File: config.mk
export PLATFORM = ihp-sg13g2
export DESIGN_NAME = memory_stage
export DESIGN_NICKNAME = d
export VERILOG_FILES = /design/src/rtl/memory_stage.sv
export SDC_FILE = /design/constraint.sdc
export NUM_CORES = 1
export LEC_CHECK = 0
export BUFFER_PORTS_ARGS = -buffer_cell sg13g2_buf_4
export CAP_MARGIN = 20
export CORE_ASPECT_RATIO = 0.8
export CORE_MARGIN = 24
export CORE_UTILIZATION = 52
export CTS_CLUSTER_SIZE = 6
export DETAILED_ROUTE_END_ITERATION = 12
export PLACE_DENSITY = 0.82
export SLEW_MARGIN = 0
export SYNTH_ARGS = -nofsm -noshare
export SYNTH_HDL_FRONTEND = slang
export SYNTH_SLANG_ARGS = --single-unit
File: constraint.sdc
create_clock -name i_clk -period 4.22 [get_ports i_clk]
set_input_delay 1.055 -clock i_clk [delete_from_list [all_inputs] [get_ports i_clk]]
set_output_delay 1.055 -clock i_clk [all_outputs]
set_load 0.01 [all_outputs]
File: src/rtl/memory_stage.sv
// MEM pipeline stage: byte/half/word loads and stores over a req/ack bus, MEM/WB result register.
// Optional bus watchdog enabled by defining MEM_TIMEOUT_EN (limit set by TIMEOUT).
module memory_stage #(
  parameter int TIMEOUT = 16
) (
  input  logic        i_clk,
  input  logic        i_rst,
  input  logic        i_valid,
  input  logic        i_memRead,
  input  logic        i_memWrite,
  input  logic [1:0]  i_size,
  input  logic        i_signed,
  input  logic        i_regWrite,
  input  logic [4:0]  i_rd,
  input  logic [31:0] i_ALUres,
  input  logic [31:0] i_op2,
  output logic        o_stall,
  output logic        o_bus_req,
  output logic        o_bus_we,
  output logic [31:0] o_bus_addr,
  output logic [3:0]  o_bus_be,
  output logic [31:0] o_bus_wdata,
  input  logic        i_bus_ack,
  input  logic [31:0] i_bus_rdata,
  output logic        o_valid,
  output logic        o_regWrite,
  output logic [4:0]  o_rd,
  output logic [31:0] o_wbData,
  output logic        o_adel,
  output logic        o_ades,
  output logic        o_buserr
);

  typedef enum logic {IDLE, BUSY} state_e;
  state_e state_q, state_d;

  logic        req_q, req_d, we_q, we_d, sgn_q, sgn_d, prw_q, prw_d;
  logic [1:0]  size_q, size_d, lane_q, lane_d;
  logic [4:0]  prd_q, prd_d, rd_q, rd_d;
  logic [3:0]  be_q, be_d;
  logic [31:0] addr_q, addr_d, wdata_q, wdata_d, wb_q, wb_d;
  logic        vld_q, vld_d, rw_q, rw_d, adel_q, adel_d, ades_q, ades_d, berr_q, berr_d;
  logic        mem_op, misalign, aligned_mem, expire, stall;

  function automatic logic [3:0] be_f(input logic [1:0] sz, input logic [1:0] a);
    case (sz)
      2'b00:   be_f = 4'b0001 << a;
      2'b01:   be_f = 4'b0011 << a;
      default: be_f = 4'hF;
    endcase
  endfunction

  function automatic logic [31:0] wdata_f(input logic [1:0] sz, input logic [31:0] d);
    case (sz)
      2'b00:   wdata_f = {4{d[7:0]}};
      2'b01:   wdata_f = {2{d[15:0]}};
      default: wdata_f = d;
    endcase
  endfunction

  function automatic logic [31:0] load_f(input logic [1:0] sz, input logic sg,
                                         input logic [1:0] a, input logic [31:0] rdata);
    logic [31:0] sh;
    sh = rdata >> {a, 3'b000};
    case (sz)
      2'b00:   load_f = {{24{sg & sh[7]}}, sh[7:0]};
      2'b01:   load_f = {{16{sg & sh[15]}}, sh[15:0]};
      default: load_f = rdata;
    endcase
  endfunction

  assign mem_op      = i_valid & (i_memRead | i_memWrite);
  assign misalign    = ((i_size == 2'b01) & i_ALUres[0]) | (i_size[1] & (|i_ALUres[1:0]));
  assign aligned_mem = mem_op & ~misalign;

`ifdef MEM_TIMEOUT_EN
  localparam int CW = $clog2(TIMEOUT + 1);
  localparam logic [CW-1:0] LAST = CW'(TIMEOUT - 1);
  logic [CW-1:0] cnt_q, cnt_d;

  assign expire = (state_q == BUSY) & ~i_bus_ack & (cnt_q == LAST);

  // Counter sits at zero in IDLE, so it starts from zero on entering BUSY
  always_comb begin
    cnt_d = cnt_q;
    if (state_q == IDLE)  cnt_d = '0;
    else if (!i_bus_ack)  cnt_d = cnt_q + 1'b1;
  end

  always_ff @(posedge i_clk or posedge i_rst) begin
    if (i_rst) cnt_q <= '0;
    else       cnt_q <= cnt_d;
  end
`else
  assign expire = 1'b0;
`endif

  always_ff @(posedge i_clk or posedge i_rst) begin
    if (i_rst) state_q <= IDLE;
    else       state_q <= state_d;
  end

  always_comb begin
    state_d = state_q;
    case (state_q)
      IDLE:    if (aligned_mem) state_d = BUSY;
      BUSY:    if (i_bus_ack | expire) state_d = IDLE;
      default: state_d = IDLE;
    endcase
  end

  always_comb begin
    stall = 1'b0;
    req_d = req_q;   we_d = we_q;     addr_d = addr_q; be_d = be_q; wdata_d = wdata_q;
    size_d = size_q; sgn_d = sgn_q;   lane_d = lane_q; prd_d = prd_q; prw_d = prw_q;
    vld_d = 1'b0;    rw_d = 1'b0;     rd_d = rd_q;     wb_d = wb_q;
    adel_d = 1'b0;   ades_d = 1'b0;   berr_d = 1'b0;
    case (state_q)
      IDLE: begin
        if (aligned_mem) begin
          stall   = 1'b1;
          req_d   = 1'b1;
          we_d    = ~i_memRead;
          addr_d  = {i_ALUres[31:2], 2'b00};
          be_d    = be_f(i_size, i_ALUres[1:0]);
          wdata_d = wdata_f(i_size, i_op2);
          size_d  = i_size;
          sgn_d   = i_signed;
          lane_d  = i_ALUres[1:0];
          prd_d   = i_rd;
          prw_d   = i_regWrite;
        end else if (i_valid) begin
          vld_d = 1'b1;
          rd_d  = i_rd;
          wb_d  = i_ALUres;
          if (mem_op) begin
            adel_d = i_memRead;
            ades_d = ~i_memRead;
          end else begin
            rw_d = i_regWrite;
          end
        end
      end
      BUSY: begin
        stall = ~i_bus_ack & ~expire;
        if (i_bus_ack | expire) begin
          req_d  = 1'b0;
          vld_d  = 1'b1;
          rd_d   = prd_q;
          rw_d   = i_bus_ack & prw_q & ~we_q;
          berr_d = ~i_bus_ack;
          if (i_bus_ack & ~we_q) wb_d = load_f(size_q, sgn_q, lane_q, i_bus_rdata);
        end
      end
      default: ;
    endcase
  end

  // Bus request and MEM/WB registers
  always_ff @(posedge i_clk or posedge i_rst) begin
    if (i_rst) begin
      req_q <= 1'b0; we_q <= 1'b0; addr_q <= '0; be_q <= '0; wdata_q <= '0;
      size_q <= '0; sgn_q <= 1'b0; lane_q <= '0; prd_q <= '0; prw_q <= 1'b0;
      vld_q <= 1'b0; rw_q <= 1'b0; rd_q <= '0; wb_q <= '0;
      adel_q <= 1'b0; ades_q <= 1'b0; berr_q <= 1'b0;
    end else begin
      req_q <= req_d; we_q <= we_d; addr_q <= addr_d; be_q <= be_d; wdata_q <= wdata_d;
      size_q <= size_d; sgn_q <= sgn_d; lane_q <= lane_d; prd_q <= prd_d; prw_q <= prw_d;
      vld_q <= vld_d; rw_q <= rw_d; rd_q <= rd_d; wb_q <= wb_d;
      adel_q <= adel_d; ades_q <= ades_d; berr_q <= berr_d;
    end
  end

  assign o_stall     = stall;
  assign o_bus_req   = req_q;
  assign o_bus_we    = we_q;
  assign o_bus_addr  = addr_q;
  assign o_bus_be    = be_q;
  assign o_bus_wdata = wdata_q;
  assign o_valid     = vld_q;
  assign o_regWrite  = rw_q;
  assign o_rd        = rd_q;
  assign o_wbData    = wb_q;
  assign o_adel      = adel_q;
  assign o_ades      = ades_q;
  assign o_buserr    = berr_q;

endmodule

==> results of run 1 <==
final cells by class:
type	instances	area, um2	share of cell area [%]
Clock inverter	7	38.1	0.240
Timing Repair Buffer	295	3740	23.6
Inverter	37	205	1.29
Tie cell	3	21.8	0.137
Sequential cell	121	5930	37.4
Clock buffer	49	1500	9.49
Multi-Input combinational cell	388	4410	27.9
Yosys cell counts (all sizes together):
cell type	instances	area share [%]
mux4	1	0.34
a21o	1	0.11
a221oi	28	3.6
or2	4	0.32
a21oi	64	6.1
nand3	3	0.24
tielo	1	0.065
a22oi	5	0.48
nand3b	4	0.45
buf	49	5.8
nand4	1	0.097
o21ai	66	5.3
mux2	79	13
dfrbpq	121	53
nor2b	20	1.7
and3	1	0.11
nor2	11	0.74
and2	10	0.81
inv	37	1.8
nand2b	3	0.24
nand2	69	4.5
nor3	18	1.5
sequential cells by signal (all words and copies together) (netlist names), 2 cells and up:
name	cells
size_q	2
lane_q	2
o_rd	5
o_bus_addr	30
o_bus_wdata	32
prd_q	5
o_bus_be	4
o_wbData	32
per-layer routing:
layer   routed length, um  track usage, %  vias to the layer above
Metal2              14700            24.5                     2617
Metal5                  0               0                        -
Metal3              14000            17.3                      136
Metal4                804           0.273                        0
Metal1                  -               -                     2789
metrics by stage:
stage / instances / cell area, um2
CTS: 900 / 15800
floorplan: 598 / 11200
finish: 900 / 15800
global route: 900 / 15800
detailed placement: 844 / 14300
global placement: 844 / 14300
logic make-up (layout without fill, tap and decap cells):
family	after synthesis	count (layout)	share of synthesized area [%]
flops	121	121	52.9
buf+inv	86	388	7.64
compound gates	164	164	15.6
other cells	1	3	0.0648
simple gates	144	144	10.6
mux	80	80	13.1
worst max-delay path: cells and delay by family:
kind            cells  cell delay (ns)
buf+inv             2             0.21
compound gates      2             0.30
simple gates        2             0.51
worst min-delay path by stage:
stage               startpoint               to  slack, ns  cells after the start
6_report           o_wbData[2]      o_wbData[2]       0.28                      2
5_1_grt           o_wbData[11]     o_wbData[11]       0.30                      2
4_1_cts            o_wbData[2]      o_wbData[2]       0.29                      2
3_5_place_dp    o_bus_wdata[9]   o_bus_wdata[9]       0.28                      2
2_1_floorplan            prw_q       o_regWrite       0.27                      2
3_3_place_gp   o_bus_wdata[18]  o_bus_wdata[18]       0.28                      2
cell usage in the layout (no fill, tap or decap), types with 18 or more instances in the layout:
cell             count
sg13g2_nor3_1       18
sg13g2_buf_1        75
sg13g2_o21ai_1      66
sg13g2_a21oi_1      46
sg13g2_dfrbpq_1    121
sg13g2_buf_4       220
sg13g2_inv_1        42
sg13g2_mux2_1       79
sg13g2_buf_8        33
sg13g2_nand2_1      68
sg13g2_a221oi_1     28
sg13g2_nor2b_1      19
sg13g2_a21oi_2      18
where the power goes:
group / switching, W / total, W / internal, W
registers: 0.000127 / 0.00209 / 0.00196
logic: 0.000453 / 0.000996 / 0.000542
clock network: 0.000452 / 0.00158 / 0.00113
total: 0.00103 / 0.00466 / 0.00363
==> flow_summary.toml, run 1 <==
[cts]
cts-buffers-inserted = 49
tritoncts_num_sinks = 121
tritoncts_clock_tree = "done"
clock_path_buffers = 3
cts_root_buf = "sg13g2_buf_8"
clk-insertion-delay-late_ns = 0.36
hold_buffers = 0
htree_num_levels = 5
cts.repair.resized = 0
cts.repair_timing.setup_buffer_count = 0
cts_clock_pin_slew_for_the_worst_setup_and_hold_paths_ns = 0.02

[sta]
finalWorstPathRequiredPeriod_ns = 3.13
grt_setup_unrepaired = "false"
worst-slew-pin-transition_ns = 0.407
final.setup_skew_ns = 0.00621
totalNegativeSetupSlack_ns = 0
whs_ns = 0.285
worst_slack_ns = 1.09
fanout_violations = 1
final_min_period_over_clock_period_pct = 74.3
max_freq_ghz = 0.319
slew_headroom_pct = 83.8
final_max_slew_viols = 0
setup_viol_count_final = 0
finalHoldViolCount = 0

[placement]
io_buffers = 220
dp_hpwl_um = 23900
place_ws_ns = 1.17
place.gp.congestion = 0.613

[setup_path]
startpoint_type = "primary input"
worstRegToRegCells = 8
worst-r2r-setup-slack_ns = 2.23
cp_max_fo = 7
setup.worst_path.end = "o_stall"
cp_data_arrival_time_ns = 2.08
worst_path_largest_cell_delay_ns = 0.36
end_kind = "output port"
critical_path_class = "in -> out"
critical-path-slowest-cell = "sg13g2_nand3b_1"
crit-reg2reg-capture = "o_bus_addr[20]"
worst_r2r_startpoint = "state_q"
critPathRequiredTime_ns = 3.16
crit_chain = "buf_4 -> o21ai_1 -> nand3_1 -> nand3b_1 -> o21ai_1 -> buf_4"
timing.critical_path.from = "i_ALUres[1]"

[global_route]
number_of_antenna_violations_at_the_first_check_in_global_routing = 0
largest_net_degree_at_the_start_of_global_routing = 17
globalRouteOverflowTotal = 0
groute.usage.overall_pct = 10.3
number_of_global_route_vias_before_repair = 5837
grt_first_pass_wirelength_um = 43700

[detailed_routing]
via_per_instance_ratio = 6.16
drt-total-wl_um = 29500
num_vias = 5542
drtIter0Drc = 383
drc_errors = 0
route.detailed.wl_per_inst_um = 32.7
firstDrtPassIters = 4
ant_nets = 0

[cells_and_area]
syn_to_final_growth_pct = 41.4
n_antenna_cell = 0
layout.core_utilization_pct = 75.3
drive_gt1_share_pct = 32.4
layout.nets = 1006
filler_cell_count = 830

[synth]
synth.distinct_cells = 31
synth_warn = 1
netlist_area_mm2 = 0.0112
synth.ff_latch_count = 121
syn_inst = 596
synth_area_per_cell_um2 = 18.8
ys_seq_area_share_pct = 52.9

[run_status]
run_status = "finished with violations"
failing_checks = "max-fanout violations"

[floorplan]
num_io_pins = 224
std_cell_rows = 34
die_ar_mm2 = 0.0380
num_tap_cells = 0
core_region_area_mm2 = 0.0210
initial_utilization_pct = 53.3
fp.dieW_um = 212
die_h_um = 179

[job]
max-cap-violations = 0

[power_and_ir_drop]
leakagePower_nw = 490
peakVddDrop_v = 0.00473
pwr_density_cell_mw_per_mm2 = 294
total_power_w = 0.00466

[min_path]
hold_path.class = "reg -> reg"
No activity file was read; power rests on OpenSTA's default activity.
==> run 2: changes to the inputs <==
ABC_AREA = 1   (was unset)
clock period = 3.25 ns   (was 4.22 ns; I/O delays follow)
==> run 2 against run 1 <==
The flow still finishes with violations (max-fanout violations). Design area up 2.0%. Synthesized area up 1.3%. First-iteration DRC count shrank 5.5%. Sequential power increased by 31%. Sequential share of layout area is 0.73 points lower. Core utilization rose by 0.82 points. Clock power is 29% higher. Global-route usage is 0.33 points higher. Non-clock buffer count up 6. Highest routed layer is now Metal5.
==> flow_summary.toml, run 2 <==
[setup_path]
worstRegToRegCells = 14
worst-r2r-setup-slack_ns = 1.62
startpoint_type = "primary input"
crit-reg2reg-capture = "o_wbData[26]"
cp_max_fo = 7
critical_path_class = "in -> out"
cp_data_arrival_time_ns = 1.39
critPathRequiredTime_ns = 2.44
worst_r2r_startpoint = "lane_q[0]"
end_kind = "output port"

[cts]
cts.repair_timing.setup_buffer_count = 0
hold_buffers = 0
clock_path_buffers = 3
cts-buffers-inserted = 49
cts_root_buf = "sg13g2_buf_8"
clk-insertion-delay-late_ns = 0.37
tritoncts_num_sinks = 121
cts_clock_pin_slew_for_the_worst_setup_and_hold_paths_ns = 0.02
tritoncts_clock_tree = "done"
htree_num_levels = 5
cts.repair.resized = 0

[placement]
io_buffers = 220
place.gp.congestion = 0.555
dp_hpwl_um = 25100

[cells_and_area]
syn_to_final_growth_pct = 42.4
layout.nets = 1155
filler_cell_count = 895
n_antenna_cell = 0
most_frequent_cells_in_the_layout = "sg13g2_buf_4, sg13g2_nand2_1, sg13g2_dfrbpq_1"
most_common_cell_after_layout_fill_and_taps_aside = "sg13g2_buf_4"
drive_gt1_share_pct = 26.7

[floorplan]
core_region_area_mm2 = 0.0212
die_ar_mm2 = 0.0384
num_io_pins = 224
std_cell_rows = 34
num_tap_cells = 0
die_h_um = 180
initial_utilization_pct = 53.5
fp.dieW_um = 213

[power_and_ir_drop]
peakVddDrop_v = 0.00709
total_power_w = 0.00608
pwr_density_cell_mw_per_mm2 = 376
leakagePower_nw = 470

[global_route]
globalRouteOverflowTotal = 0
grt_first_pass_wirelength_um = 45400
largest_net_degree_at_the_start_of_global_routing = 17
number_of_antenna_violations_at_the_first_check_in_global_routing = 0
number_of_global_route_vias_before_repair = 6263
groute.usage.overall_pct = 10.6

[synth]
synth_area_per_cell_um2 = 15.4
ys_seq_area_share_pct = 52.2
netlist_area_mm2 = 0.0113
yosys.area.top_type_share_pct = 52.2
postSynth.topFlopCell = "sg13g2_dfrbpq_1"
leading_post_synthesis_cells_by_instance_count = "sg13g2_nand2_1, sg13g2_dfrbpq_1, sg13g2_o21ai_1, sg13g2_inv_1, sg13g2_a21oi_1"
synth.distinct_cells = 26
synth.area.top_cells = "sg13g2_dfrbpq_1, sg13g2_nand2_1, sg13g2_mux2_1"
syn_inst = 738
synth_warn = 1
synth_largest_area_cell = "sg13g2_dfrbpq_1"
synthMostInstantiatedCell = "sg13g2_nand2_1"
synth.ff_latch_count = 121

[detailed_routing]
route.detailed.wl_per_inst_um = 29.5
firstDrtPassIters = 4
ant_nets = 0
drtIter0Drc = 362
drc_errors = 0
drt-total-wl_um = 31000
via_per_instance_ratio = 5.72
num_vias = 6000

[min_path]
hold-path-endpoint = "o_bus_wdata[28]"
hold_path.class = "reg -> reg"
min_delay_path_depth = 2
hold_path_startpoint = "o_bus_wdata[28]"

[sta]
setup_viol_count_final = 0
final_min_period_over_clock_period_pct = 67.7
slew_headroom_pct = 86.6
max_freq_ghz = 0.455
whs_ns = 0.291
final_max_slew_viols = 0
grt_setup_unrepaired = "false"
final.setup_skew_ns = 0.00796
totalNegativeSetupSlack_ns = 0
worst-slew-pin-transition_ns = 0.336
finalHoldViolCount = 0
fanout_violations = 1
finalWorstPathRequiredPeriod_ns = 2.20

[job]
max-cap-violations = 0

[run_status]
run_status = "finished with violations"
failing_checks = "max-fanout violations"
run 2: cell count changes in the layout (fill, tap and decap cells not counted), sizes merged, moves of 6 or more:
cell,change
a21o,+6
a22oi,+10
and2,-10
nand3,+23
buf,+6
a221oi,-28
nand2,+153
a21oi,-10
nor2b,-14
nor2,+31
inv,+29
mux2,-40
run 2: worst max path at each step:
stage	end	slack (ns)	from
6_report	o_stall	1.05	i_size[0]
5_1_grt	o_stall	0.99	i_ALUres[1]
2_1_floorplan	lane_q[0]	0.16	i_rst
4_1_cts	o_stall	1.05	i_size[0]
3_3_place_gp	o_bus_addr[29]	0.94	i_size[0]
3_5_place_dp	o_bus_addr[12]	0.86	i_size[0]
run 2: stage by stage:
step,instances,worst slack [ns],util [%],cell area [um2]
detailed placement,993,0.858,68.9,14600
CTS,1049,1.05,76.2,16200
global route,1049,0.989,76.2,16200
finish,1049,1.05,76.2,16200
floorplan,740,0.157,-,11400
global placement,993,0.939,68.9,14600
run 2: logic make-up (layout without fill, tap and decap cells):
kind of cell | Yosys count | after routing | share of synthesized area, %
buffers and inverters | 114 | 423 | 8.00
other | 1 | 3 | 0.0640
AO/OA/AOI/OAI | 142 | 142 | 11.8
flip-flops | 121 | 121 | 52.2
multiplexers | 39 | 39 | 6.24
AND/OR/NAND/NOR | 321 | 321 | 21.7
run 2: layer usage:
| layer | vias to the layer above | GRT usage [%] | wire, um |
|---|---|---|---|
| Metal1 | 3108 | - | - |
| Metal2 | 2737 | 25.2 | 15800 |
| Metal3 | 151 | 17.9 | 14300 |
| Metal4 | 4 | 0.102 | 740 |
| Metal5 | - | 0 | 49 |
run 2: layout make-up:
type / instances / area [um2] / share of cell area (%)
multi-input combinational: 502 / 4510 / 27.9
clock buffer: 49 / 1500 / 9.31
clock inverter: 7 / 38.1 / 0.236
sequential: 121 / 5930 / 36.7
tie: 3 / 21.8 / 0.135
inverter: 66 / 383 / 2.37
timing repair buffer: 301 / 3780 / 23.4
run 2: worst max-delay path, stage by stage:
cell	delay, ns
sg13g2_buf_4	0.07
sg13g2_nor2b_2	0.18
sg13g2_nand2_2	0.09
sg13g2_nand3_1	0.07
sg13g2_nand2_1	0.07
sg13g2_buf_4	0.09
run 2: power breakdown:
part           total, W  internal [W]  switching (W)
combinational   0.00131      0.000671       0.000638
sequential      0.00273       0.00256       0.000168
clock           0.00204       0.00146       0.000577
total           0.00608       0.00469        0.00138
==> run 3: changes to the inputs <==
ABC_AREA = 0   (was 1)
CORE_UTILIZATION = 47   (was 52)
PLACE_DENSITY = 0.78   (was 0.82)
clock period = 2 ns   (was 3.25 ns; I/O delays follow)
==> run 3 against run 2 <==
Core utilization shrank 6.2 points. Critical path type unchanged. The flow still finishes with violations (max-fanout violations). Register-to-register slack lost 1.1 ns. Design area shrank 1.3%.
==> flow_summary.toml, run 3 (synthesis results as in run 1) <==
[min_path]
hold_path.class = "reg -> reg"
min_delay_path_depth = 2

[placement]
place_ws_ns = 0.167
io_buffers = 220
dp_hpwl_um = 24500
place.gp.congestion = 0.617
placed_area_mm2 = 0.0144

[cts]
clk-insertion-delay-late_ns = 0.37
tritoncts_num_sinks = 121
cts.repair.resized = 0
htree_num_levels = 5
cts_clock_pin_slew_for_the_worst_setup_and_hold_paths_ns = 0.02
cts.repair_timing.setup_buffer_count = 0
clock_path_buffers = 3
cts-buffers-inserted = 49
tritoncts_clock_tree = "done"
cts_root_buf = "sg13g2_buf_8"
hold_buffers = 0

[setup_path]
critPathRequiredTime_ns = 1.50
cp_data_arrival_time_ns = 1.27
worstRegToRegCells = 7
critical_path_class = "in -> out"
cp_max_fo = 5
startpoint_type = "primary input"
end_kind = "output port"

[sta]
slew_headroom_pct = 83.9
worst-slew-pin-transition_ns = 0.405
totalNegativeSetupSlack_ns = 0
final.setup_skew_ns = 0.00980
finalHoldViolCount = 0
worst_slack_ns = 0.228
final_max_slew_viols = 0
final_min_period_over_clock_period_pct = 88.6
fanout_violations = 1
max_freq_ghz = 0.564
finalWorstPathRequiredPeriod_ns = 1.77
setup_viol_count_final = 0
grt_setup_unrepaired = "false"

[floorplan]
num_tap_cells = 0
die_ar_mm2 = 0.0411
initial_utilization_pct = 49.2
num_io_pins = 224
fp.dieW_um = 221
std_cell_rows = 35
die_h_um = 186
core_region_area_mm2 = 0.0228

[global_route]
globalRouteOverflowTotal = 0
largest_net_degree_at_the_start_of_global_routing = 17
number_of_antenna_violations_at_the_first_check_in_global_routing = 0
number_of_global_route_vias_before_repair = 5912
grt_first_pass_wirelength_um = 44900
groute.usage.overall_pct = 9.84

[cells_and_area]
most_frequent_cells_in_the_layout = "sg13g2_buf_4, sg13g2_dfrbpq_1, sg13g2_mux2_1"
post-route-cell-area_mm2 = 0.0160
layout.nets = 1013
syn_to_final_growth_pct = 42.4
filler_cell_count = 1012
most_common_cell_after_layout_fill_and_taps_aside = "sg13g2_buf_4"
n_antenna_cell = 0
drive_gt1_share_pct = 33.6

[power_and_ir_drop]
p_switching_w = 0.00217
power.clock.fraction_pct = 33.6
power.sequential.fraction_pct = 44.9
fraction_of_power_spent_switching_nets_pct = 22.1
combinational_fraction_of_design_power_pct = 21.5
pwr_density_cell_mw_per_mm2 = 617
peakVddDrop_v = 0.0106
internal-power_w = 0.00768
leakagePower_nw = 584

[detailed_routing]
drt-total-wl_um = 30100
via_per_instance_ratio = 6.13
route.detailed.wl_per_inst_um = 33.2
wl_metal2_um = 15000
wl_metal4_um = 635
wl_metal3_um = 14500
drc_errors = 0
firstDrtPassIters = 5
ant_nets = 0
drtIter0Drc = 364
num_vias = 5558

[run_status]
failing_checks = "max-fanout violations"
run_status = "finished with violations"

[job]
max-cap-violations = 0
## run 3: through the flow
step	hold WS (ns)	power, W	cells	util, %
3_5_place_dp	0.279	0.00656	851	63.2
4_1_cts	0.281	0.00989	907	70.0
6_report	0.287	0.00985	907	70.0
2_1_floorplan	0.266	0.00540	598	-
5_1_grt	0.272	0.0102	907	70.0
3_3_place_gp	0.276	0.00649	851	63.2
## run 3: area by class of cell
cell class / instances / area [um2] / area share, %
Clock buffer: 49 / 1500 / 9.43
Timing Repair Buffer: 302 / 3840 / 24.1
Inverter: 37 / 207 / 1.30
Tie cell: 3 / 21.8 / 0.136
Multi-Input combinational cell: 388 / 4410 / 27.7
Sequential cell: 121 / 5930 / 37.2
Clock inverter: 7 / 38.1 / 0.239
## run 3: worst max-delay path, stage by stage
cell and delay, ns:
sg13g2_buf_4 0.07, sg13g2_o21ai_1 0.16, sg13g2_nand3_1 0.13, sg13g2_nand3b_1 0.14
sg13g2_o21ai_1 0.11, sg13g2_buf_4 0.16
## run 3: path summary, 6_finish.rpt
check                                  from         endpoint  slack, ns
worst min register to register  o_wbData[3]      o_wbData[3]       0.29
worst min-delay path            o_wbData[3]      o_wbData[3]       0.29
worst max register to register    lane_q[0]     o_wbData[20]       0.52
max in group asynchronous             i_rst  o_bus_wdata[14]       1.06
worst max-delay path            i_ALUres[1]          o_stall       0.23
min in group asynchronous             i_rst  o_bus_wdata[27]       0.42
## run 3: power groups by stage
stage	Sequential, W	Clock, W	Combinational (W)
final	0.00442	0.00331	0.00211
after global routing	0.00448	0.00346	0.00229
after CTS	0.00443	0.00333	0.00213
after detailed placement	0.00443	0	0.00212
after global placement	0.00442	0	0.00207
after floorplan	0.00447	0	0.000932
## run 3: metal layers
layer | share of wire [%] | track usage, % | vias up
Metal1 | - | - | 2806
Metal2 | 50 | 23.4 | 2618
Metal3 | 48 | 16.7 | 134
Metal4 | 2.1 | 0.0546 | 0
Metal5 | 0 | 0 | -
